**src/rtl/vga_sync_controller.sv**
```systemverilog
// VGA timing generator: pixel-rate divider, horizontal/vertical counters with
// segment-tracking sub-FSMs, and a run/stop control FSM that only returns to
// idle at a frame boundary. Every output is a register loaded from the same
// next-state values as the counters, so the outputs line up with the counts.
module vga_sync_controller #(
  parameter int unsigned PIX_DIV  = 2,
  parameter int unsigned H_ACTIVE = 640,
  parameter int unsigned H_FP     = 16,
  parameter int unsigned H_SYNC   = 96,
  parameter int unsigned H_BP     = 48,
  parameter int unsigned V_ACTIVE = 480,
  parameter int unsigned V_FP     = 10,
  parameter int unsigned V_SYNC   = 2,
  parameter int unsigned V_BP     = 33
) (
  input  logic       Clk,
  input  logic       Reset,
  input  logic       Enable,
  output logic       pixel_tick,
  output logic       hsync,
  output logic       vsync,
  output logic       video_on,
  output logic [9:0] pixel_x,
  output logic [9:0] pixel_y,
  output logic       frame_start,
  output logic       running
);

  localparam int unsigned H_TOTAL = H_ACTIVE + H_FP + H_SYNC + H_BP;
  localparam int unsigned V_TOTAL = V_ACTIVE + V_FP + V_SYNC + V_BP;
  localparam int unsigned DIV_W   = (PIX_DIV > 1) ? $clog2(PIX_DIV) : 1;

  localparam logic [DIV_W-1:0] DIV_LAST = DIV_W'(PIX_DIV - 1);

  // Last count of each segment; segment lengths are assumed non-zero.
  localparam logic [9:0] H_A_END = 10'(H_ACTIVE - 1);
  localparam logic [9:0] H_F_END = 10'(H_ACTIVE + H_FP - 1);
  localparam logic [9:0] H_S_END = 10'(H_ACTIVE + H_FP + H_SYNC - 1);
  localparam logic [9:0] H_LAST  = 10'(H_TOTAL - 1);
  localparam logic [9:0] V_A_END = 10'(V_ACTIVE - 1);
  localparam logic [9:0] V_F_END = 10'(V_ACTIVE + V_FP - 1);
  localparam logic [9:0] V_S_END = 10'(V_ACTIVE + V_FP + V_SYNC - 1);
  localparam logic [9:0] V_LAST  = 10'(V_TOTAL - 1);

  typedef enum logic [1:0] {IDLE, RUN, STOPPING} state_t;
  typedef enum logic [1:0] {H_ACT, H_FRONT, H_SYNC_S, H_BACK} hseg_t;
  typedef enum logic [1:0] {V_ACT, V_FRONT, V_SYNC_S, V_BACK} vseg_t;

  state_t           state_q, state_d;
  hseg_t            h_seg_q, h_seg_d;
  vseg_t            v_seg_q, v_seg_d;
  logic [DIV_W-1:0] div_q, div_d;
  logic [9:0]       h_cnt_q, h_cnt_d;
  logic [9:0]       v_cnt_q, v_cnt_d;

  logic       pixel_tick_q, pixel_tick_d;
  logic       hsync_q, hsync_d;
  logic       vsync_q, vsync_d;
  logic       video_on_q, video_on_d;
  logic [9:0] pixel_x_q, pixel_x_d;
  logic [9:0] pixel_y_q, pixel_y_d;
  logic       frame_start_q, frame_start_d;
  logic       running_q, running_d;

  logic tick, h_last, v_last, active_d;

  // Control FSM: idle returns only at the final pixel slot of a frame.
  always_comb begin
    tick    = (state_q != IDLE) && (div_q == DIV_LAST);
    h_last  = (h_cnt_q == H_LAST);
    v_last  = (v_cnt_q == V_LAST);
    state_d = state_q;
    case (state_q)
      IDLE:     if (Enable) state_d = RUN;
      RUN:      if (!Enable) state_d = STOPPING;
      STOPPING: begin
        if (Enable)                          state_d = RUN;
        else if (tick && h_last && v_last)   state_d = IDLE;
      end
      default:  state_d = IDLE;
    endcase
  end

  // Divider, counters and segment sub-FSMs advance on pixel slots.
  always_comb begin
    div_d   = div_q;
    h_cnt_d = h_cnt_q;
    v_cnt_d = v_cnt_q;
    h_seg_d = h_seg_q;
    v_seg_d = v_seg_q;
    if (state_d == IDLE) begin
      div_d   = '0;
      h_cnt_d = '0;
      v_cnt_d = '0;
      h_seg_d = H_ACT;
      v_seg_d = V_ACT;
    end else if (state_q != IDLE) begin
      div_d = tick ? '0 : div_q + DIV_W'(1);
      if (tick) begin
        h_cnt_d = h_last ? '0 : h_cnt_q + 10'd1;
        case (h_seg_q)
          H_ACT:    if (h_cnt_q == H_A_END) h_seg_d = H_FRONT;
          H_FRONT:  if (h_cnt_q == H_F_END) h_seg_d = H_SYNC_S;
          H_SYNC_S: if (h_cnt_q == H_S_END) h_seg_d = H_BACK;
          H_BACK:   if (h_last)             h_seg_d = H_ACT;
          default:  h_seg_d = H_ACT;
        endcase
        if (h_last) begin
          v_cnt_d = v_last ? '0 : v_cnt_q + 10'd1;
          case (v_seg_q)
            V_ACT:    if (v_cnt_q == V_A_END) v_seg_d = V_FRONT;
            V_FRONT:  if (v_cnt_q == V_F_END) v_seg_d = V_SYNC_S;
            V_SYNC_S: if (v_cnt_q == V_S_END) v_seg_d = V_BACK;
            V_BACK:   if (v_last)             v_seg_d = V_ACT;
            default:  v_seg_d = V_ACT;
          endcase
        end
      end
    end
  end

  // Output next-values derived from next counter state for zero latency.
  always_comb begin
    active_d      = (state_d != IDLE);
    pixel_tick_d  = active_d && (div_d == DIV_LAST);
    hsync_d       = !(active_d && (h_seg_d == H_SYNC_S));
    vsync_d       = !(active_d && (v_seg_d == V_SYNC_S));
    video_on_d    = active_d && (h_seg_d == H_ACT) && (v_seg_d == V_ACT);
    pixel_x_d     = active_d ? h_cnt_d : '0;
    pixel_y_d     = active_d ? v_cnt_d : '0;
    frame_start_d = pixel_tick_d && (h_cnt_d == '0) && (v_cnt_d == '0);
    running_d     = active_d;
  end

  // State, counter and output registers with synchronous reset.
  always_ff @(posedge Clk) begin
    if (Reset) begin
      state_q       <= IDLE;
      h_seg_q       <= H_ACT;
      v_seg_q       <= V_ACT;
      div_q         <= '0;
      h_cnt_q       <= '0;
      v_cnt_q       <= '0;
      pixel_tick_q  <= 1'b0;
      hsync_q       <= 1'b1;
      vsync_q       <= 1'b1;
      video_on_q    <= 1'b0;
      pixel_x_q     <= '0;
      pixel_y_q     <= '0;
      frame_start_q <= 1'b0;
      running_q     <= 1'b0;
    end else begin
      state_q       <= state_d;
      h_seg_q       <= h_seg_d;
      v_seg_q       <= v_seg_d;
      div_q         <= div_d;
      h_cnt_q       <= h_cnt_d;
      v_cnt_q       <= v_cnt_d;
      pixel_tick_q  <= pixel_tick_d;
      hsync_q       <= hsync_d;
      vsync_q       <= vsync_d;
      video_on_q    <= video_on_d;
      pixel_x_q     <= pixel_x_d;
      pixel_y_q     <= pixel_y_d;
      frame_start_q <= frame_start_d;
      running_q     <= running_d;
    end
  end

  assign pixel_tick  = pixel_tick_q;
  assign hsync       = hsync_q;
  assign vsync       = vsync_q;
  assign video_on    = video_on_q;
  assign pixel_x     = pixel_x_q;
  assign pixel_y     = pixel_y_q;
  assign frame_start = frame_start_q;
  assign running     = running_q;

endmodule

```
**config.mk**
```make
export PLATFORM = ihp-sg13g2
export DESIGN_NAME = vga_sync_controller
export DESIGN_NICKNAME = d
export VERILOG_FILES = /design/src/rtl/vga_sync_controller.sv
export SDC_FILE = /design/constraint.sdc
export NUM_CORES = 1
export LEC_CHECK = 0
export ABC_AREA = 0
export BUFFER_PORTS_ARGS = -buffer_cell sg13g2_buf_4
export CAP_MARGIN = 20
export CORE_ASPECT_RATIO = 1.4
export CORE_MARGIN = 30
export CORE_UTILIZATION = 58
export CTS_CLUSTER_SIZE = 6
export DETAILED_ROUTE_END_ITERATION = 12
export GPL_TIMING_DRIVEN = 0
export PLACE_DENSITY_LB_ADDON = 0.1
export SLEW_MARGIN = 25
export SYNTH_ARGS = -nofsm -noshare
export SYNTH_HDL_FRONTEND = slang
export SYNTH_SLANG_ARGS = --single-unit
```
**constraint.sdc**
```tcl
create_clock -name Clk -period 1.9 [get_ports Clk]
set_input_delay 0 -clock Clk [delete_from_list [all_inputs] [get_ports Clk]]
set_output_delay 0 -clock Clk [all_outputs]
set_load 0.02 [all_outputs]
```
==> results of run 1 <==
power groups by stage:
| stage | registers [W] | clock network, W | logic, W |
|---|---|---|---|
| 6_report | 0.00148 | 0.000398 | 0.0000716 |
| 5_1_grt | 0.00148 | 0.000447 | 0.0000800 |
| 4_1_cts | 0.00148 | 0.000416 | 0.0000707 |
| 3_5_place_dp | 0.00150 | 0 | 0.0000669 |
| 3_3_place_gp | 0.00150 | 0 | 0.0000645 |
| 2_1_floorplan | 0.00150 | 0 | 0.0000398 |
synthesized netlist by cell type:
cell type	count	area (um2)
a21o_1	1	12.7
a21oi_1	11	99.8
a22oi_1	3	32.5
and2_1	5	45.4
and3_1	2	25.4
and4_1	2	29.0
buf_1	1	7.26
buf_2	6	54.4
buf_4	1	14.5
buf_8	2	47.2
dfrbpq_1	52	2550
inv_1	11	59.9
mux2_1	5	90.7
nand2_1	19	138
nand2b_1	3	27.2
nand3_1	9	81.6
nand3b_1	1	12.7
nand4_1	12	131
nor2_1	49	356
nor2b_1	7	63.5
nor2b_2	1	12.7
nor3_1	5	45.4
nor3_2	2	32.7
nor4_1	11	120
nor4_2	2	43.5
o21ai_1	10	90.7
or2_1	9	81.6
or2_2	1	10.9
or4_1	2	29.0
tiehi	1	7.26
xnor2_1	16	232
xor2_1	6	87.1
cell families after synthesis:
logic type / after synthesis / share of synthesized area, %
compound gates: 25 / 5.05
xor+xnor: 22 / 6.84
buf+inv: 21 / 3.93
flops: 52 / 54.6
mux: 5 / 1.94
other cells: 1 / 0.155
simple gates: 142 / 27.5
stage by stage:
stage	total power (W)	std cells	utilization (%)	cell area [um2]
after global routing	0.00201	371	71.5	5710
after CTS	0.00197	371	71.5	5700
after global placement	0.00157	347	68.3	5450
final	0.00195	371	71.5	5710
after floorplan	0.00154	319	-	5040
after detailed placement	0.00157	355	69.0	5500
routing by layer:
metal	share of wire (%)	global-route usage, %	vias to the layer above
Metal1	-	-	1104
Metal2	58	14.1	825
Metal3	34	6.12	87
Metal4	7.5	0.0793	0
Metal5	0	0	-
cell type report:
type	instances	share of cell area (%)
flip-flops and latches	52	44.6
multi-input cells	194	33.8
repair buffers	39	9.03
tie cells	52	6.61
clock buffers	9	2.29
plain buffers	10	2.16
inverters	11	1.05
clock inverters	4	0.382
registers in the layout, summed over array words and instances, names as in the netlist:
register	flops
v_cnt_q	10
frame_start	1
v_seg_q	2
video_on	1
pixel_y	10
state_q	2
h_seg_q	2
vsync	1
hsync	1
pixel_tick	1
h_cnt_q	10
pixel_x	10
running	1
timing repair:
| item | CTS | global route |
|---|---|---|
| gates resized for setup | 0 | 1 |
| hold endpoints to repair | 2 | 0 |
| hold buffers | 3 | 0 |
| endpoints found under the setup margin | 0 | 5 |
cell usage in the layout, fill, tap and decap left out, drive strengths merged:
| master | n |
|---|---|
| a21o | 1 |
| a21oi | 11 |
| a22oi | 3 |
| and2 | 5 |
| and3 | 2 |
| and4 | 2 |
| buf | 55 |
| dfrbpq | 52 |
| dlygate4sd3 | 3 |
| inv | 15 |
| mux2 | 5 |
| nand2 | 19 |
| nand2b | 3 |
| nand3 | 9 |
| nand3b | 1 |
| nand4 | 12 |
| nor2 | 49 |
| nor2b | 8 |
| nor3 | 7 |
| nor4 | 13 |
| o21ai | 10 |
| or2 | 10 |
| or4 | 2 |
| tiehi | 52 |
| xnor2 | 16 |
| xor2 | 6 |
worst max-delay path, cell delays in order, from the launching register on:
cell and delay [ns]:
dfrbpq_1 0.19, buf_8 0.07, buf_1 0.14, nor2b_2 0.16, and4_1 0.17, buf_2 0.12
nand3_1 0.16, o21ai_1 0.13, buf_2 0.13, buf_8 0.08, buf_1 0.17, a21oi_1 0.09
nand2_1 0.05
path summary, 6_finish.rpt:
| check | startpoint | endpoint | cells past startpoint |
|---|---|---|---|
| max | h_cnt_q[8]$_SDFF_PP0_ | vsync$_SDFF_PP1_ | 12 |
| min | Enable | state_q[0]$_SDFF_PP0_ | 4 |
| max reg2reg | h_cnt_q[8]$_SDFF_PP0_ | vsync$_SDFF_PP1_ | 12 |
| min reg2reg | h_seg_q[0]$_SDFF_PP0_ | h_seg_q[1]$_SDFF_PP0_ | 2 |
==> summary.md, run 1 <==
| Metric | Value |
|---|---|
| Syn Inst Count | `268` |
| PnR worst setup slack | `0.119 ns` |
| Largest net degree at the start of global routing | `9` |
| Yosys reg bits | `52` |
| Gr usage total | `4.88%` |
| Total negative slack | `0 ns` |
| Diode count | `0` |
| Initial antenna violation count | `0` |
| Multi-input logic area | `1930 um2` |
| Final Hold Vio Count | `0` |
| Total length of routed wires | `7950 um` |
| Pwr dens | `342 nW/um2` |
| Unrepaired setup endpoints after global routing | `no` |
| Crit Path Class | `reg2reg` |
| Root buf cell | `buf_4` |
| # port buffers | `28` |
| Wire length on Metal2 | `4640 um` |
| Clock Skew | `0.00665 ns` |
| GR Overflow Total | `0` |
| Dpl hpwl | `6430 um` |
| Critical path arrival | `1.90 ns` |
| Routed len/inst | `21.4 um` |
| CTS tree | `done` |
| Vias/cell | `5.43` |
| Worst Path Max Fanout | `8` |
| Clock Path Buffers | `2` |
| CP Capture Type | `flop` |
| Share of layout cells above drive strength 1 | `14.3%` |
| Fmax | `561 MHz` |
| Initial Utilization | `58.5%` |
| Cell Int Power | `0.00169 W` |
| # setup viols final | `0` |
| Clock power share | `20.4%` |
| Fillcell total | `403` |
| Die W | `136 um` |
| DIE HEIGHT | `166 um` |
| CTS Buf Count | `9` |
| Mapped Area | `4670 um2` |
| Total of max-cap violations | `0` |
| RePlAce Congestion | `0.485` |
| Worst hold slack | `0.335 ns` |
| Pre-antenna DRT Iters | `4` |
| Seq/Total Area, Yosys | `54.6%` |
| Slew of the pin with the lowest slew margin | `0.344 ns` |
| Vias in the first global route | `1890` |
| CTS clk-pin slew, worst paths | `0.05 ns` |
| # nets final | `372` |
| Leak | `165 nW` |
| Crit share post-route | `93.8%` |
| Core area | `7980 um2` |
| Worst-skew pair later-pin latency | `0.23 ns` |
| Sequential share of power | `76.0%` |
| Worst slew margin | `86.3%` |
| Net switching power of the design | `0.000266 W` |
| Post-synthesis cell type count | `32` |
| Critical path launch point type | `flop` |
| Boundary pin count | `29` |
| Total setup buffers inserted after CTS | `0` |
| Yosys warns | `1` |
| Drt drc | `0` |
| DR WL Metal4 | `593 um` |
| Well Taps | `0` |
| First-pass GRT wire length | `12100 um` |
| Number of max-fanout violations in the final report | `0` |
| Power share of the combinational group | `3.7%` |
| Routed via count | `2016` |
| Hold Crit Class | `in2reg` |
| Final min period | `1.78 ns` |
| CTS Sinks | `52` |
| Flop2flop setup slack | `0.12 ns` |
| Rows | `28` |
| Die area | `22600 um2` |
| Area grow syn2layout | `22.2%` |
| Worst vdd ir | `2.17 mV` |
| Avg Synthesized Cell Area | `17.4 um2` |
| Post-DRT Antenna Nets | `0` |
| First DRT Iteration DRCs | `114` |
| H-tree Lvls | `3` |
| Worst slack, placed | `0.147 ns` |
| Metal3 WL | `2720 um` |
| Slew Viols, Final | `0` |
| FF/Latch Area | `2550 um2` |
| Status | `finished, final reports clean` |
| Net Sw Frac | `13.6%` |
| WP data required | `2.02 ns` |
No activity file was read; power rests on OpenSTA's default activity.
==> run 2: changes to the inputs <==
--- a/config.mk
+++ b/config.mk
@@ -5,16 +5,15 @@
 export SDC_FILE = /design/constraint.sdc
 export NUM_CORES = 1
 export LEC_CHECK = 0
-export ABC_AREA = 0
 export BUFFER_PORTS_ARGS = -buffer_cell sg13g2_buf_4
 export CAP_MARGIN = 20
 export CORE_ASPECT_RATIO = 1.4
 export CORE_MARGIN = 30
-export CORE_UTILIZATION = 58
+export CORE_UTILIZATION = 45
 export CTS_CLUSTER_SIZE = 6
 export DETAILED_ROUTE_END_ITERATION = 12
 export GPL_TIMING_DRIVEN = 0
-export PLACE_DENSITY_LB_ADDON = 0.1
+export PLACE_DENSITY = 0.75
 export SLEW_MARGIN = 25
 export SYNTH_ARGS = -nofsm -noshare
 export SYNTH_HDL_FRONTEND = slang
==> summary.md, run 2 (synthesis results as in run 1) <==
| Metric | Value |
|---|---|
| Status | `finished, final reports clean` |
| Worst Path Max Fanout | `8 (unchanged)` |
| Share of layout cells above drive strength 1 | `14.3% (unchanged)` |
| Worst-skew pair later-pin latency | `0.24 ns (about the same)` |
| Slew of the pin with the lowest slew margin | `0.358 ns (+0.0138 ns)` |
| Crit-path most repeated cell | `buf_2` |
| Dpl hpwl | `6370 um (-0.87%)` |
| Initial Utilization | `46.6% (-12 points)` |
| Unrepaired setup endpoints after global routing | `no` |
| Initial antenna violation count | `0 (unchanged)` |
| Critical path's slowest cell | `dfrbpq_1` |
| Crit-path leading delay family | `buffers and inverters` |
| CTS tree | `done` |
| H-tree Lvls | `3 (unchanged)` |
| DR WL Metal4 | `280 um (-53%)` |
| Total negative slack | `0 ns (unchanged)` |
| Wire length on Metal2 | `4800 um (+3.6%)` |
| Hold Crit Class | `in2reg` |
| Crit path buffers/inverters | `6 (unchanged)` |
| DP Cell Count | `355 (unchanged)` |
| Worst vdd ir | `4.77 mV (+120%)` |
| Vias/cell | `5.42 (-0.20%)` |
| Gr usage total | `4.22% (-0.66 points)` |
| PnR worst setup slack | `0.137 ns (+0.0183 ns)` |
| # port buffers | `28 (unchanged)` |
| CTS Sinks | `52 (unchanged)` |
| Core area | `10000 um2 (+26%)` |
| Clock Skew | `0.00617 ns (-0.000479 ns)` |
| Die W | `146 um (+7.6%)` |
| Post-DRT Antenna Nets | `0 (unchanged)` |
| First DRT Iteration DRCs | `144 (+26%)` |
| Final min period | `1.76 ns (-0.0183 ns)` |
| Die area | `26400 um2 (+17%)` |
| Fillcell total | `567 (+41%)` |
| Crit share post-route | `92.8% (-0.97 points)` |
| Fmax | `567 MHz (+1.0%)` |
| Fin cells | `371 (unchanged)` |
| RePlAce Congestion | `0.477 (-1.7%)` |
| Rows | `31 (+11%)` |
| Worst hold slack | `0.306 ns (-0.0285 ns)` |
| Worst path max stage delay | `0.20 ns (about the same)` |
| Leak | `292 nW (+77%)` |
| Well Taps | `0 (unchanged)` |
| Routed len/inst | `21.5 um (+0.38%)` |
| Critical path launch point type | `flop` |
| Critical path arrival | `1.88 ns (-0.02 ns)` |
| Total length of routed wires | `7980 um (+0.38%)` |
| WP data required | `2.02 ns (about the same)` |
| Largest net degree at the start of global routing | `9 (unchanged)` |
| GR Overflow Total | `0 (unchanged)` |
| Most frequent cells in the layout | `dfrbpq_1, tiehi, nor2_1` |
| Number of max-fanout violations in the final report | `0 (unchanged)` |
| Diode count | `0 (unchanged)` |
| Root buf cell | `buf_4` |
| Vias in the first global route | `1981 (+4.8%)` |
| CP Capture Type | `flop` |
| CTS Buf Count | `9 (unchanged)` |
| Pwr dens | `344 nW/um2 (+0.59%)` |
| DIE HEIGHT | `181 um (+8.6%)` |
| First-pass GRT wire length | `12600 um (+4.1%)` |
| Total of max-cap violations | `0 (unchanged)` |
| Slew Viols, Final | `0 (unchanged)` |
| Total setup buffers inserted after CTS | `0 (unchanged)` |
| Final Hold Vio Count | `0 (unchanged)` |
| Routed via count | `2012 (-0.20%)` |
| Clock Path Buffers | `2 (unchanged)` |
| CTS clk-pin slew, worst paths | `0.05 ns (about the same)` |
| Pre-antenna DRT Iters | `4 (unchanged)` |
| Worst slack, placed | `0.124 ns (-0.0225 ns)` |
| Boundary pin count | `29 (unchanged)` |
| Worst slew margin | `85.7% (-0.55 points)` |
| # nets final | `372 (unchanged)` |
| Crit Path Class | `reg2reg` |
| DR top layer | `Metal5` |
| Area grow syn2layout | `22.2% (unchanged)` |
| # setup viols final | `0 (unchanged)` |
| Metal3 WL | `2890 um (+6.1%)` |
| Crit path cell chain | `buf_8, buf_1, nor2b_2, and4_1, buf_2, nand3_1, o21ai_1, buf_2, buf_2, buf_1, nor2_1` |
| Drt drc | `0 (unchanged)` |
==> run 2: cell counts in the layout (fill, tap and decap cells not counted) <==
No cell type changed its count.
==> run 2: path summary, 6_finish.rpt <==
check	from	depth (start not counted)	slack (ns)	to
min reg2reg	h_seg_q[0]$_SDFF_PP0_	2	0.34	h_seg_q[1]$_SDFF_PP0_
min	Enable	4	0.31	state_q[0]$_SDFF_PP0_
max	h_cnt_q[8]$_SDFF_PP0_	11	0.14	pixel_x[7]$_SDFF_PP0_
max reg2reg	h_cnt_q[8]$_SDFF_PP0_	11	0.14	pixel_x[7]$_SDFF_PP0_
==> run 2: cell type report <==
class	count	area [um2]	area share, %
buffer	10	123	2.16
clock buffer	9	131	2.29
clock inverter	4	21.8	0.382
inverter	11	59.9	1.05
multi-input combinational	194	1930	33.8
sequential	52	2550	44.6
tie	52	377	6.61
timing repair buffer	39	515	9.03
==> run 2: routing by layer <==
layer	vias up	global-route usage [%]
Metal5	-	0
Metal4	2	0
Metal3	73	5.71
Metal2	834	11.8
Metal1	1103	-
==> run 2: per-stage QoR <==
stage / utilization [%] / instance area (um2) / power (W)
2_1_floorplan: - / 5040 / 0.00154
3_3_place_gp: 54.4 / 5450 / 0.00157
3_5_place_dp: 55.0 / 5500 / 0.00157
4_1_cts: 57.0 / 5700 / 0.00198
5_1_grt: 57.0 / 5710 / 0.00202
6_report: 57.0 / 5710 / 0.00196
==> run 2: repair_timing <==
item / in CTS / in global routing
endpoints found under the setup margin: 0 / 1
hold buffers: 3 / 0
endpoints found under the hold margin: 2 / 0
gates resized for setup: 0 / 1
==> run 2: tightest hold or removal path, cell delays in order <==
cell and delay, ns:
dlygate4sd3_1 0.36, buf_4 0.09, nand2b_1 0.04, a21oi_1 0.03
==> run 2: report_power, final <==
group	switching, W	total (W)	internal (W)
clock network	0.000229	0.000410	0.000181
logic	0.0000441	0.0000716	0.0000274
registers	0.00000395	0.00148	0.00148
total	0.000277	0.00196	0.00169
